==> src/rtl/dispatch_buffer.sv <==
// Circular instruction FIFO between decode and the issue queue.
// Optional same-cycle bypass into an empty buffer: define DISPATCH_BYPASS_EN.
module dispatch_buffer #(
    parameter int NUM_ENTRIES  = 4,
    parameter int ENTRY_WIDTH  = 2,
    parameter int AL_FUNC_W    = 4,
    parameter int REG_ADDR_LEN = 5
) (
    input  logic                    clk,
    input  logic                    reset,
    input  logic                    flush,
    input  logic                    in_valid,
    input  logic [AL_FUNC_W-1:0]    in_insn,
    input  logic [REG_ADDR_LEN-1:0] in_inp1,
    input  logic [REG_ADDR_LEN-1:0] in_inp2,
    input  logic [REG_ADDR_LEN-1:0] in_dst,
    output logic                    in_ready,
    input  logic                    iq_full,
    output logic                    load,
    output logic [AL_FUNC_W-1:0]    insn,
    output logic [REG_ADDR_LEN-1:0] inp1,
    output logic [REG_ADDR_LEN-1:0] inp2,
    output logic [REG_ADDR_LEN-1:0] dst,
    output logic [ENTRY_WIDTH:0]    count
);

    localparam int                  ITEM_W     = AL_FUNC_W + 3 * REG_ADDR_LEN;
    localparam logic [ENTRY_WIDTH:0] FULL_COUNT = (ENTRY_WIDTH + 1)'(NUM_ENTRIES);

    logic [ITEM_W-1:0]      r_mem [NUM_ENTRIES];
    logic [ENTRY_WIDTH-1:0] r_head;
    logic [ENTRY_WIDTH-1:0] r_tail;
    logic [ENTRY_WIDTH:0]   r_count;

    logic              w_empty;
    logic              w_full;
    logic              w_bypass;
    logic              w_push;
    logic              w_pop;
    logic [ITEM_W-1:0] w_in_item;
    logic [ITEM_W-1:0] w_out_item;

    assign w_in_item = {in_insn, in_inp1, in_inp2, in_dst};
    assign w_empty   = (r_count == '0);
    assign w_full    = (r_count == FULL_COUNT);

`ifdef DISPATCH_BYPASS_EN
    // An instruction arriving at an empty buffer goes straight out and is never stored.
    assign w_bypass = w_empty && in_valid && !iq_full && !flush && !reset;
`else
    assign w_bypass = 1'b0;
`endif

    assign in_ready = !w_full && !flush;
    assign w_pop    = !w_empty && !iq_full && !flush && !reset;
    assign load     = w_pop || w_bypass;
    assign w_push   = in_valid && in_ready && !w_bypass;
    assign count    = r_count;

    always_comb begin
        w_out_item = '0;
        if (!w_empty) begin
            w_out_item = r_mem[r_head];
        end else if (w_bypass) begin
            w_out_item = w_in_item;
        end
    end

    assign {insn, inp1, inp2, dst} = w_out_item;

    always_ff @(posedge clk or posedge reset) begin
        if (reset) begin
            r_head  <= '0;
            r_tail  <= '0;
            r_count <= '0;
        end else if (flush) begin
            r_head  <= '0;
            r_tail  <= '0;
            r_count <= '0;
        end else begin
            if (w_push) begin
                r_tail <= r_tail + ENTRY_WIDTH'(1);
            end
            if (w_pop) begin
                r_head <= r_head + ENTRY_WIDTH'(1);
            end
            case ({w_push, w_pop})
                2'b10:   r_count <= r_count + 1'b1;
                2'b01:   r_count <= r_count - 1'b1;
                default: r_count <= r_count;
            endcase
        end
    end

    // Payload storage carries no reset; validity is tracked by the pointers alone.
    always_ff @(posedge clk) begin
        if (w_push) begin
            r_mem[r_tail] <= w_in_item;
        end
    end

endmodule

==> config.mk <==
export PLATFORM = ihp-sg13g2
export DESIGN_NAME = dispatch_buffer
export DESIGN_NICKNAME = d
export VERILOG_FILES = /design/src/rtl/dispatch_buffer.sv
export SDC_FILE = /design/constraint.sdc
export NUM_CORES = 1
export LEC_CHECK = 0
export BUFFER_PORTS_ARGS = -buffer_cell sg13g2_buf_2
export CAP_MARGIN = 20
export CORE_MARGIN = 20
export CORE_UTILIZATION = 50
export DETAILED_ROUTE_END_ITERATION = 8
export GPL_TIMING_DRIVEN = 0
export PLACE_DENSITY = 0.77
export SLEW_MARGIN = 25
export SYNTH_ARGS = -nofsm -noshare
export SYNTH_HDL_FRONTEND = slang
export SYNTH_SLANG_ARGS = --single-unit
export TNS_END_PERCENT = 20
==> constraint.sdc <==
create_clock -name clk -period 1.6 [get_ports clk]
set_input_delay 0.08 -clock clk [delete_from_list [all_inputs] [get_ports clk]]
set_output_delay 0.08 -clock clk [all_outputs]
set_load 0.01 [all_outputs]
Yosys cells after proc, flatten, opt, wreduce, memory -nomap -nowiden
Memory sizes are Yosys's and may differ from the RTL's.
Index checks and enable logic that the tools add are counted.
{"block": "word_totals", "regBits": 7, "latchBits": 0, "ram_bits": 76, "romBits": 0, "in_bits": 24, "output_inout_bits": 24, "wordCells": 34, "memories": 1}
{"block": "classes", "add_sub_neg": 4, "multipliers": 0, "div": 0, "order_cmp": 0, "eq_ne": 3, "n_shift": 0, "muxes": 9, "n_bitwise": 0, "n_reduce_logical": 14}
{"memory": "r_mem", "words": 4, "word_bits": 19, "read_ports": 1, "rd_ports_with_merged_regs": 0, "wr": 1, "line": "30", "source": "logic [ITEM_W-1:0] r_mem [NUM_ENTRIES];"}
{"op": "$mux W19", "count": 1}
{"op": "$mux W2", "count": 4}
{"op": "$pmux W3 S2", "count": 1}
{"op": "$logic_and A1 B1 Y1", "count": 5}
{"op": "$logic_not A1 Y1", "count": 5}
{"op": "$add A2 B1 Y2 const B", "count": 2}
{"op": "$reduce_bool A2 Y1", "count": 2}
{"op": "$add A3 B1 Y3 const B", "count": 1}
{"op": "$eq A3 B3 Y1 const B", "count": 1}
{"op": "$logic_not A3 Y1", "count": 1}
{"op": "$mux W3", "count": 1}
{"op": "$reduce_bool A3 Y1", "count": 1}
{"op": "$sub A3 B1 Y3 const B", "count": 1}
{"op": "$eq A2 B1 Y1 const B", "count": 1}
{"op": "$eq A2 B2 Y1 const B", "count": 1}
{"op": "$mux W1", "count": 2}

Longest topological paths before layout
Gate-level depths: netlist of run 1.
{"block": "logic_depth", "ltp_word": 8, "ltp_mapped": 7, "ltp_nobuf": 4}

Worst setup path before layout of run 1
Ideal clock, no wire load.
{"block": "synth_timing", "path_type": "flip-flop to flip-flop", "startpoint": "reg r_count[1], in the netlist count[1]", "endpoint": "mem r_mem[0][10] (netlist name)", "setup_ns": 0.122, "t_arrival_ns": 0.993, "required_time_ns": 1.478, "setup_slack_ns": 0.486, "stages_incl_launch_ff": 8, "path_buffers": 3, "period_less_slack_ns": 1.114, "cell_sequence": "dfrbpq_1 -> buf_8 -> or2_1 -> o21ai_1 -> or4_1 -> buf_8 -> buf_16 -> mux2_1"}
{"block": "synth_between", "elab_chain_len": 6}
{"item": "start: declaration", "line": "33", "source": "logic [ENTRY_WIDTH:0] r_count;"}
{"item": "start signal: assignment", "line": "88", "source": "2'b10: r_count <= r_count + 1'b1;"}
{"item": "start signal: assignment", "line": "89", "source": "2'b01: r_count <= r_count - 1'b1;"}
{"item": "start signal: assignment", "line": "90", "source": "default: r_count <= r_count;"}
{"item": "$eq A3 B3 Y1", "line": "45", "source": "assign w_full = (r_count == FULL_COUNT);"}
{"item": "$logic_not A1 Y1", "line": "54", "source": "assign in_ready = !w_full && !flush;"}
{"item": "$logic_and A1 B1 Y1", "line": "54"}
{"item": "$logic_and A1 B1 Y1", "line": "57", "source": "assign w_push = in_valid && in_ready && !w_bypass;"}
{"item": "$mux W1", "line": "97", "source": "if (w_push) begin"}
{"item": "$mux W1 (implied by the code)", "line": "98", "source": "r_mem[r_tail] <= w_in_item;"}
{"item": "end: declaration", "line": "30"}
No other way between the ends.

Worst setup path in the final report of run 1
{"block": "layout_timing", "startpoint": "reg r_count[1], in the netlist count[1]", "endpoint": "mem r_mem[0][15] (netlist name)"}
The elaborated chain is that of the path after synthesis.

==> results of run 1 <==
[cell usage in the layout, fill, tap and decap left out, types with 4 or more instances in the layout]
cell type       n
nor2b_1        19
tiehi          76
inv_1          18
buf_8          24
mux4_1         19
dlygate4sd3_1  19
mux2_1         69
nand3b_1        4
o21ai_1         5
buf_1          10
buf_2          55
buf_4           9
nor2_1          7
mux2_2          9
dfrbpq_1       83
[flip-flops by register name (all words and copies together) (netlist names)]
name,cells
r_head,2
count,3
r_mem,76
r_tail,2
[cells by family (layout without fill, tap and decap cells)]
family / Yosys count / in the layout / synth area share (%)
other: 1 / 76 / 0.1019
AO/OA/AOI/OAI: 10 / 10 / 1.401
buffers and inverters: 22 / 136 / 4.279
flip-flops: 83 / 83 / 57.08
XOR/XNOR: 5 / 5 / 1.019
multiplexers: 97 / 97 / 30.26
AND/OR/NAND/NOR: 44 / 44 / 5.858
[power breakdown]
part	switching [mW]	internal (mW)	total [mW]
logic	0.222	0.492	0.714
registers	0.144	3.39	3.53
clock network	0.551	0.777	1.33
[path summary, 6_finish.rpt]
check | startpoint | endpoint | slack, ps
worst max-delay path | count[1] | r_mem[0][15] | 100
worst min-delay path | in_valid | count[0] | 50
worst max register to register | count[1] | r_mem[0][15] | 100
worst min register to register | r_mem[2][16] | r_mem[2][16] | 320
max in group asynchronous | reset | r_tail[0] | 1450
min in group asynchronous | reset | count[2] | 130
[final cells by class]
class | instances | area [um2]
Timing Repair Buffer | 84 | 954.4
Multi-Input combinational cell | 156 | 2745
Sequential cell | 83 | 4066
Tie cell | 76 | 551.6
Clock buffer | 17 | 391.9
Inverter | 5 | 27.22
Clock inverter | 13 | 70.76
Buffer | 17 | 277.6
Fill cell | 605 | 4414
[through the flow]
stage	setup slack (ps)	instances	power, mW	util [%]	TNS [ps]
after floorplan	485.6	337	4.032	-	0
after global placement	404.7	384	4.198	59.96	0
after detailed placement	-357.6	402	4.236	60.93	-9659
after CTS	15.06	451	5.594	67.00	0
after global routing	10.50	451	5.749	67.30	0
final	101.7	451	5.572	67.30	0
[metal layers]
metal	share of wire (%)	up-vias	track usage [%]	wire [um]
Metal1	-	1331	-	-
Metal2	55	1097	15.89	6352
Metal3	44	20	10.21	5019
Metal4	0.74	0	0	85
Metal5	0	-	0	0
[tightest hold or removal path: stages]
cell and delay (ps):
buf_2 100, xnor2_1 80, nand3b_1 50, o21ai_1 40
[repair_timing]
action                                 CTS  global route
endpoints found under the hold margin   76             0
setup endpoints to repair               52            48
setup buffers                            0             0
resized for setup                       16             8
hold buffers                            19             0
pin swaps                                2             1
==> flow_summary.json, run 1 <==
{
  "status": "complete, but fails checks",
  "violations": "fanout limit",
  "fin_area_mm2": 0.009085,
  "path_class": "reg2reg",
  "portBuffers": 47,
  "synth_cell_type_count": 28,
  "globalplace.congestion": 0.5144,
  "tritoncts": "built",
  "reg2reg_depth": 10,
  "startpoint_type": "flip-flop",
  "wl_per_cell_um": 25.40,
  "nWellTaps": 0,
  "antenna_left": 0,
  "grt_pass1_vias": 2760,
  "synth_commonest_cells": "dfrbpq_1 (83), mux2_1 (69), mux4_1 (19), nor2b_1 (19), mux2_2 (9)",
  "nets": 464,
  "syn2layout_area_growth_pct": 27.53,
  "crit_chain": "buf_8 > buf_2 > or2_1 > o21ai_1 > or4_1 > buf_8 > buf_8 > buf_16 > buf_4 > mux2_1",
  "slew_headroom_pct": 88.61,
  "root_buffer": "buf_4",
  "cpMostUsedCell": "buf_8",
  "start_util_pct": 52.77,
  "drive_gt1_share_pct": 21.95,
  "die_x_um": 159.4,
  "detail_route.iter0.violations": 107,
  "worst_clock_skew_ps": 2.793,
  "syn_area_mm2": 0.007123,
  "gr-total-overflow": 0,
  "min_period_ps": 1498,
  "tightest_slew_ps": 285.7,
  "grt_pass1_wl_um": 18210,
  "diodes": 0,
  "dp_hpwl_um": 8523,
  "hold_viol_final": 0,
  "coreArea_mm2": 0.01350,
  "crit_arrival_ps": 1710,
  "critPathMaxStageDelay_ps": 190,
  "irDropWorstVdd_uv": 8390,
  "clkTransAtPathRegs_ps": 40,
  "drc": 0,
  "cts_htree_levels": 4,
  "die_h_um": 159.4,
  "grt_max_degree": 17,
  "die_area_mm2": 0.02540,
  "crit_buf_inv": 6,
  "wl_um": 11460,
  "power.leakage_nw": 347.2,
  "fin_crit_sh_pct": 93.65,
  "min_path_type": "in2reg",
  "maxCapViolations": 0,
  "syn_avg_cell_area_um2": 27.19,
  "drt_first_pass_iters": 4,
  "clock_path_buffers": 2,
  "setup_viol": 0,
  "path_max_fanout": 8,
  "clk-insertion-delay-late_ps": 330,
  "vias": 2448,
  "cts_num_sinks": 83,
  "vias_per_cell": 5.428,
  "grt_usage_pct": 6.363,
  "worstPathRequired_ps": 1810,
  "place_area_mm2": 0.008225,
  "worstSetupEndpointType": "flip-flop",
  "drv_slew": 0,
  "fin_hold_ws_ps": 53.45,
  "yosysMostFrequentCell": "dfrbpq_1",
  "synth_top_cell_by_area": "dfrbpq_1",
  "io_pins": 48,
  "antenna_found_initial": 0,
  "rsz0062_at_grt": "false",
  "ys_top_cells_by_area": "dfrbpq_1 (57%), mux2_1 (18%), mux4_1 (10%)",
  "yosys_register_bits": 83,
  "drv_fanout": 1,
  "synthCells": 262,
  "min_path_cells": 4,
  "max_freq_mhz": 667.4,
  "yosysSeqAreaShare_pct": 57.08,
  "path_depth": 10,
  "postSynth.topFlopCell": "dfrbpq_1",
  "ys_warn_count": 1,
  "fp-row-count": 30,
  "numCtsBuffers": 17,
  "synth_top_area_share_pct": 57.08,
  "power_density_mw_per_mm2": 613.4,
  "critPathSlowestCell": "dfrbpq_1",
  "crit_family": "buffers and inverters"
}
Note: power is estimated with default switching activity, not from simulation.
==> run 2, diff against run 1 <==
==> constraint.sdc (replaced) <==
create_clock -name clk -period 1.8 [get_ports clk]
set_input_delay 0.09 -clock clk [delete_from_list [all_inputs] [get_ports clk]]
set_output_delay 0.09 -clock clk [all_outputs]
set_load 0.01 [all_outputs]
==> run 2 against run 1 <==
The run still ends with fanout limit unresolved. Worst setup slack improved by 30 ps. Sequential power decreased by 11%. Clock power decreased by 11%. First-iteration DRC count increased by 4.7%. Register-to-register slack improved by 30 ps. Worst hold slack improved by 7.6 ps. Critical endpoint is now r_mem[2][17]. Largest power group unchanged. Highest routed layer unchanged.
==> flow_summary.json, run 2 (synthesis results as in run 1) <==
{
  "cts_num_sinks": 83,
  "slew_headroom_pct": 84.56,
  "crit_arrival_ps": 1880,
  "largest_reg_flops": 76,
  "maxCapViolations": 0,
  "worstSetupEndpointType": "flip-flop",
  "max_freq_mhz": 599.5,
  "nets": 464,
  "min_path_type": "in2reg",
  "drt-metal2-wl_um": 6324,
  "globalplace.congestion": 0.5144,
  "tightest_slew_ps": 387.2,
  "wl_per_cell_um": 25.37,
  "drv_slew": 0,
  "detail_route.iter0.violations": 112,
  "clk-insertion-delay-late_ps": 330,
  "r2r_end": "r_mem[2][17]",
  "startpoint_type": "flip-flop",
  "min_period_ps": 1668,
  "cpMostUsedCell": "buf_8",
  "path_class": "reg2reg",
  "fillers": 614,
  "grt_pass1_wl_um": 18190,
  "place_area_mm2": 0.008225,
  "numCtsBuffers": 17,
  "crit_chain": "buf_8 > buf_1 > or2_1 > o21ai_1 > nor4_2 > buf_8 > buf_2 > buf_8 > buf_2 > mux2_1",
  "start_util_pct": 52.77,
  "grt_usage_pct": 6.363,
  "fp-row-count": 30,
  "die_h_um": 159.4,
  "use_metal4_pct": 0,
  "antenna_found_initial": 0,
  "place_inst": 402,
  "syn2layout_area_growth_pct": 26.62,
  "mostFrequentLayoutCells": "dfrbpq_1 (83), tiehi (76), mux2_1 (69)",
  "path_max_fanout": 8,
  "grt_max_degree": 17,
  "route.metal4.wl_um": 116,
  "drt_first_pass_iters": 4,
  "irDropWorstVdd_uv": 8515,
  "grtUsagemetal2_pct": 15.87,
  "min_path_cells": 4,
  "root_buffer": "buf_4",
  "power.leakage_nw": 348.1,
  "antenna_left": 0,
  "critPathSlowestCell": "dfrbpq_1",
  "vias": 2457,
  "hold_viol_final": 0,
  "io_pins": 48,
  "fin_hold_ws_ps": 61.09,
  "top_register": "r_mem",
  "die_area_mm2": 0.02540,
  "nWellTaps": 0,
  "tritoncts": "built",
  "metal3_usage_pct": 10.22,
  "coreArea_mm2": 0.01350,
  "reg2reg_depth": 10,
  "drive_gt1_share_pct": 20.84,
  "die_x_um": 159.4,
  "worstPathRequired_ps": 2010,
  "worst_clock_skew_ps": 2.428,
  "fin_area_mm2": 0.009019,
  "cts_htree_levels": 4,
  "crit_family": "buffers and inverters",
  "wl_metal3_um": 5003,
  "drc": 0,
  "fin_crit_sh_pct": 92.66,
  "drv_fanout": 1,
  "final_common_cell": "dfrbpq_1",
  "crit_path_start": "count[1]",
  "r2r_start": "count[1]",
  "p_total_mw": 4.949,
  "gr-total-overflow": 0,
  "critPathMaxStageDelay_ps": 200,
  "clkTransAtPathRegs_ps": 40,
  "cts_setup_buffers": 0,
  "status": "complete, but fails checks",
  "hp-start": "in_valid",
  "clock_path_buffers": 2,
  "rrSetupSlack_ps": 130,
  "portBuffers": 47,
  "power_density_mw_per_mm2": 548.7,
  "violations": "fanout limit",
  "setup_viol": 0,
  "dp_hpwl_um": 8523,
  "post-route-util_pct": 66.81,
  "holdPathEnd": "count[0]",
  "diodes": 0,
  "grt_busiest_layer": "Metal2",
  "wl_um": 11440,
  "finalNonFillerCells": 451,
  "crit_buf_inv": 6,
  "rsz0062_at_grt": "false",
  "grt_pass1_vias": 2762,
  "vias_per_cell": 5.448
}
## run 2: layer usage
| metal | vias up | part of all wire (%) |
|---|---|---|
| Metal1 | 1331 | - |
| Metal2 | 1103 | 55 |
| Metal4 | 0 | 1.0 |
| Metal3 | 23 | 44 |
| Metal5 | - | 0 |
## run 2: worst max path at each step
stage                   end  slack (ps)  cells after the start
6_report       r_mem[2][17]         130                     10
5_1_grt         r_mem[2][9]           5                     10
4_1_cts        r_mem[2][17]           5                     10
3_5_place_dp   r_mem[0][17]        -160                     10
3_3_place_gp   r_mem[1][16]         600                      6
2_1_floorplan  r_mem[0][10]         690                      7
## run 2: tightest hold or removal path: stages
cell and delay, ps:
buf_2 100, xnor2_1 80, nand3b_1 50, o21ai_1 40
## run 2: per-stage QoR
stage | worst slack (ps) | TNS (ps)
finish | 132.1 | 0
global route | 4.886 | 0
CTS | 5.194 | 0
detailed placement | -157.6 | -3217
global placement | 604.7 | 0
floorplan | 685.6 | 0
## run 2: area by class of cell
class	instances	area [um2]	share of cell area, %
tie cells	76	551.6	6.115
clock inverters	13	70.76	0.7846
plain buffers	17	277.6	3.078
flip-flops and latches	83	4066	45.08
inverters	5	27.22	0.3018
clock buffers	17	391.9	4.345
multi-input cells	156	2745	30.44
repair buffers	84	889.1	9.857
## run 2: repair_timing
action | 4_1_cts | 5_1_grt
endpoints found under the hold margin | 76 | 0
gates resized for setup | 6 | 4
setup endpoints to repair | 32 | 27
hold buffers | 19 | 0
## run 2: power breakdown
group | total, mW | switching [mW] | internal, mW
combinational | 0.628 | 0.196 | 0.431
clock | 1.18 | 0.493 | 0.691
sequential | 3.14 | 0.127 | 3.01
==> run 3, diff against run 2 <==
--- a/config.mk
+++ b/config.mk
@@ -7,11 +7,13 @@
 export LEC_CHECK = 0
 export BUFFER_PORTS_ARGS = -buffer_cell sg13g2_buf_2
 export CAP_MARGIN = 20
+export CELL_PAD_IN_SITES_DETAIL_PLACEMENT = 0
+export CELL_PAD_IN_SITES_GLOBAL_PLACEMENT = 1
 export CORE_MARGIN = 20
 export CORE_UTILIZATION = 50
 export DETAILED_ROUTE_END_ITERATION = 8
 export GPL_TIMING_DRIVEN = 0
-export PLACE_DENSITY = 0.77
+export PLACE_DENSITY = 0.87
 export SLEW_MARGIN = 25
 export SYNTH_ARGS = -nofsm -noshare
 export SYNTH_HDL_FRONTEND = slang
==> run 3 against run 2 <==
The run still ends with fanout limit unresolved. Clock skew grew 1.2 ps. Critical path type is now reg2out. Global-route usage is essentially flat. Critical path depth shrank 4. Register-to-register slack is essentially flat.
==> flow_summary.json, run 3 (synthesis results as in run 1) <==
{
  "slew_headroom_pct": 85.14,
  "worstPathRequired_ps": 1710,
  "root_buffer": "buf_4",
  "worstSetupEndpointType": "output pin",
  "globalplace.congestion": 0.5171,
  "drv_slew": 0,
  "io_pins": 48,
  "path_class": "reg2out",
  "drive_gt1_share_pct": 21.06,
  "hold_viol_final": 0,
  "start_util_pct": 52.77,
  "crit_arrival_ps": 1570,
  "tightest_slew_ps": 372.5,
  "numCtsBuffers": 17,
  "post-route-util_pct": 66.95,
  "grt_busiest_layer": "Metal2",
  "coreArea_mm2": 0.01350,
  "cts_num_sinks": 83,
  "setup_viol": 0,
  "largest_reg_flops": 76,
  "critPathSlowestCell": "buf_1",
  "startpoint_type": "flip-flop",
  "clock_path_buffers": 2,
  "die_h_um": 159.4,
  "power.leakage_nw": 345.0,
  "wl_per_cell_um": 25.57,
  "drv_fanout": 1,
  "die_area_mm2": 0.02540,
  "grt_usage_pct": 6.367,
  "dp_hpwl_um": 8498,
  "max_freq_mhz": 602.2,
  "grt_pass1_vias": 2682,
  "route.metal4.wl_um": 139,
  "top_register": "r_mem",
  "worst_clock_skew_ps": 3.590,
  "cts_htree_levels": 4,
  "clk-insertion-delay-late_ps": 340,
  "clkTransAtPathRegs_ps": 30,
  "dp_slack_ps": -140.5,
  "wl_um": 11530,
  "fin_tns_setup_ps": 0,
  "grtUsagemetal2_pct": 16.34,
  "final_common_cell": "dfrbpq_1",
  "status": "complete, but fails checks",
  "worst_slack_ps": 139.5,
  "gr-total-overflow": 0,
  "nets": 464,
  "maxCapViolations": 0,
  "portBuffers": 47,
  "vias_per_cell": 5.326,
  "syn2layout_area_growth_pct": 26.87,
  "use_metal4_pct": 0,
  "cts_setup_buffers": 0,
  "crit_chain": "buf_1 > buf_2 > buf_1 > mux4_1 > nor2b_1 > buf_2",
  "irDropWorstVdd_uv": 6625,
  "critPathMaxStageDelay_ps": 330,
  "path_max_fanout": 8,
  "tritoncts": "built",
  "p_total_mw": 4.948,
  "drt_first_pass_iters": 4,
  "min_path_type": "in2reg",
  "wl_metal3_um": 4912,
  "rsz0062_at_grt": "false",
  "fp-row-count": 30,
  "fin_crit_sh_pct": 92.25,
  "grt_max_degree": 17,
  "diodes": 0,
  "vias": 2402,
  "die_x_um": 159.4,
  "nWellTaps": 0,
  "min_period_ps": 1661,
  "power_density_mw_per_mm2": 547.5,
  "mostFrequentLayoutCells": "dfrbpq_1 (83), tiehi (76), mux2_1 (69)",
  "grt_pass1_wl_um": 17940,
  "detail_route.iter0.violations": 105,
  "metal3_usage_pct": 9.881,
  "antenna_left": 0,
  "antenna_found_initial": 0,
  "violations": "fanout limit",
  "drt-metal2-wl_um": 6481,
  "drc": 0
}
-- run 3: changes by cell type in the layout (fill, tap and decap cells not counted) --
cell,before,now
buf_2,57,55
buf_4,4,6
nor3_1,2,1
nor3_2,0,1
-- run 3: path summary, 6_finish.rpt --
path,startpoint,end,slack (ps),cells past startpoint
max in group asynchronous,reset,r_tail[1],1640,2
min in group asynchronous,reset,count[1],140,2
worst min register to register,r_mem[1][18],r_mem[1][18],320,1
worst min-delay path,in_valid,count[0],50,4
worst max register to register,count[1],r_mem[0][14],140,10
worst max-delay path,r_head[0],inp1[1],140,6
-- run 3: what timing repair did --
| item | 4_1_cts | 5_1_grt |
|---|---|---|
| setup endpoints to repair | 32 | 37 |
| resized for setup | 6 | 7 |
| pin swaps | 0 | 0 |
| hold buffers | 19 | 0 |
| endpoints found under the hold margin | 76 | 0 |
-- run 3: area by class of cell --
class,instances,area [um2]
buffer,17,277.6
fill,605,4462
tie,76,551.6
multi-input combinational,156,2752
inverter,5,27.22
sequential,83,4066
timing repair buffer,84,899.9
clock inverter,13,70.76
clock buffer,17,391.9
-- run 3: critical path: cells and delay by family, from the launching register on --
family        cells  cell delay, ps
simple gates      1              90
buf+inv           4             660
flops             1             170
mux               1             320
-- run 3: power by group --
| group | switching [mW] | internal, mW |
|---|---|---|
| Combinational | 0.196 | 0.432 |
| Clock | 0.492 | 0.692 |
| Sequential | 0.126 | 3.01 |
| Total | 0.814 | 4.13 |
-- run 3: metrics by stage --
stage / cell area [um2] / hold slack, ps / instances
6_report: 9038 / 46.83 / 451
5_1_grt: 9038 / 40.80 / 451
4_1_cts: 9009 / 37.96 / 451
3_5_place_dp: 8225 / 306.2 / 402
3_3_place_gp: 8094 / 305.3 / 384
2_1_floorplan: 7668 / 219.1 / 337
-- run 3: per-layer routing --
metal   share of wire (%)  up-vias
Metal1                  -     1328
Metal2                 56     1060
Metal3                 43       14
Metal4                1.2        0
Metal5                  0        -
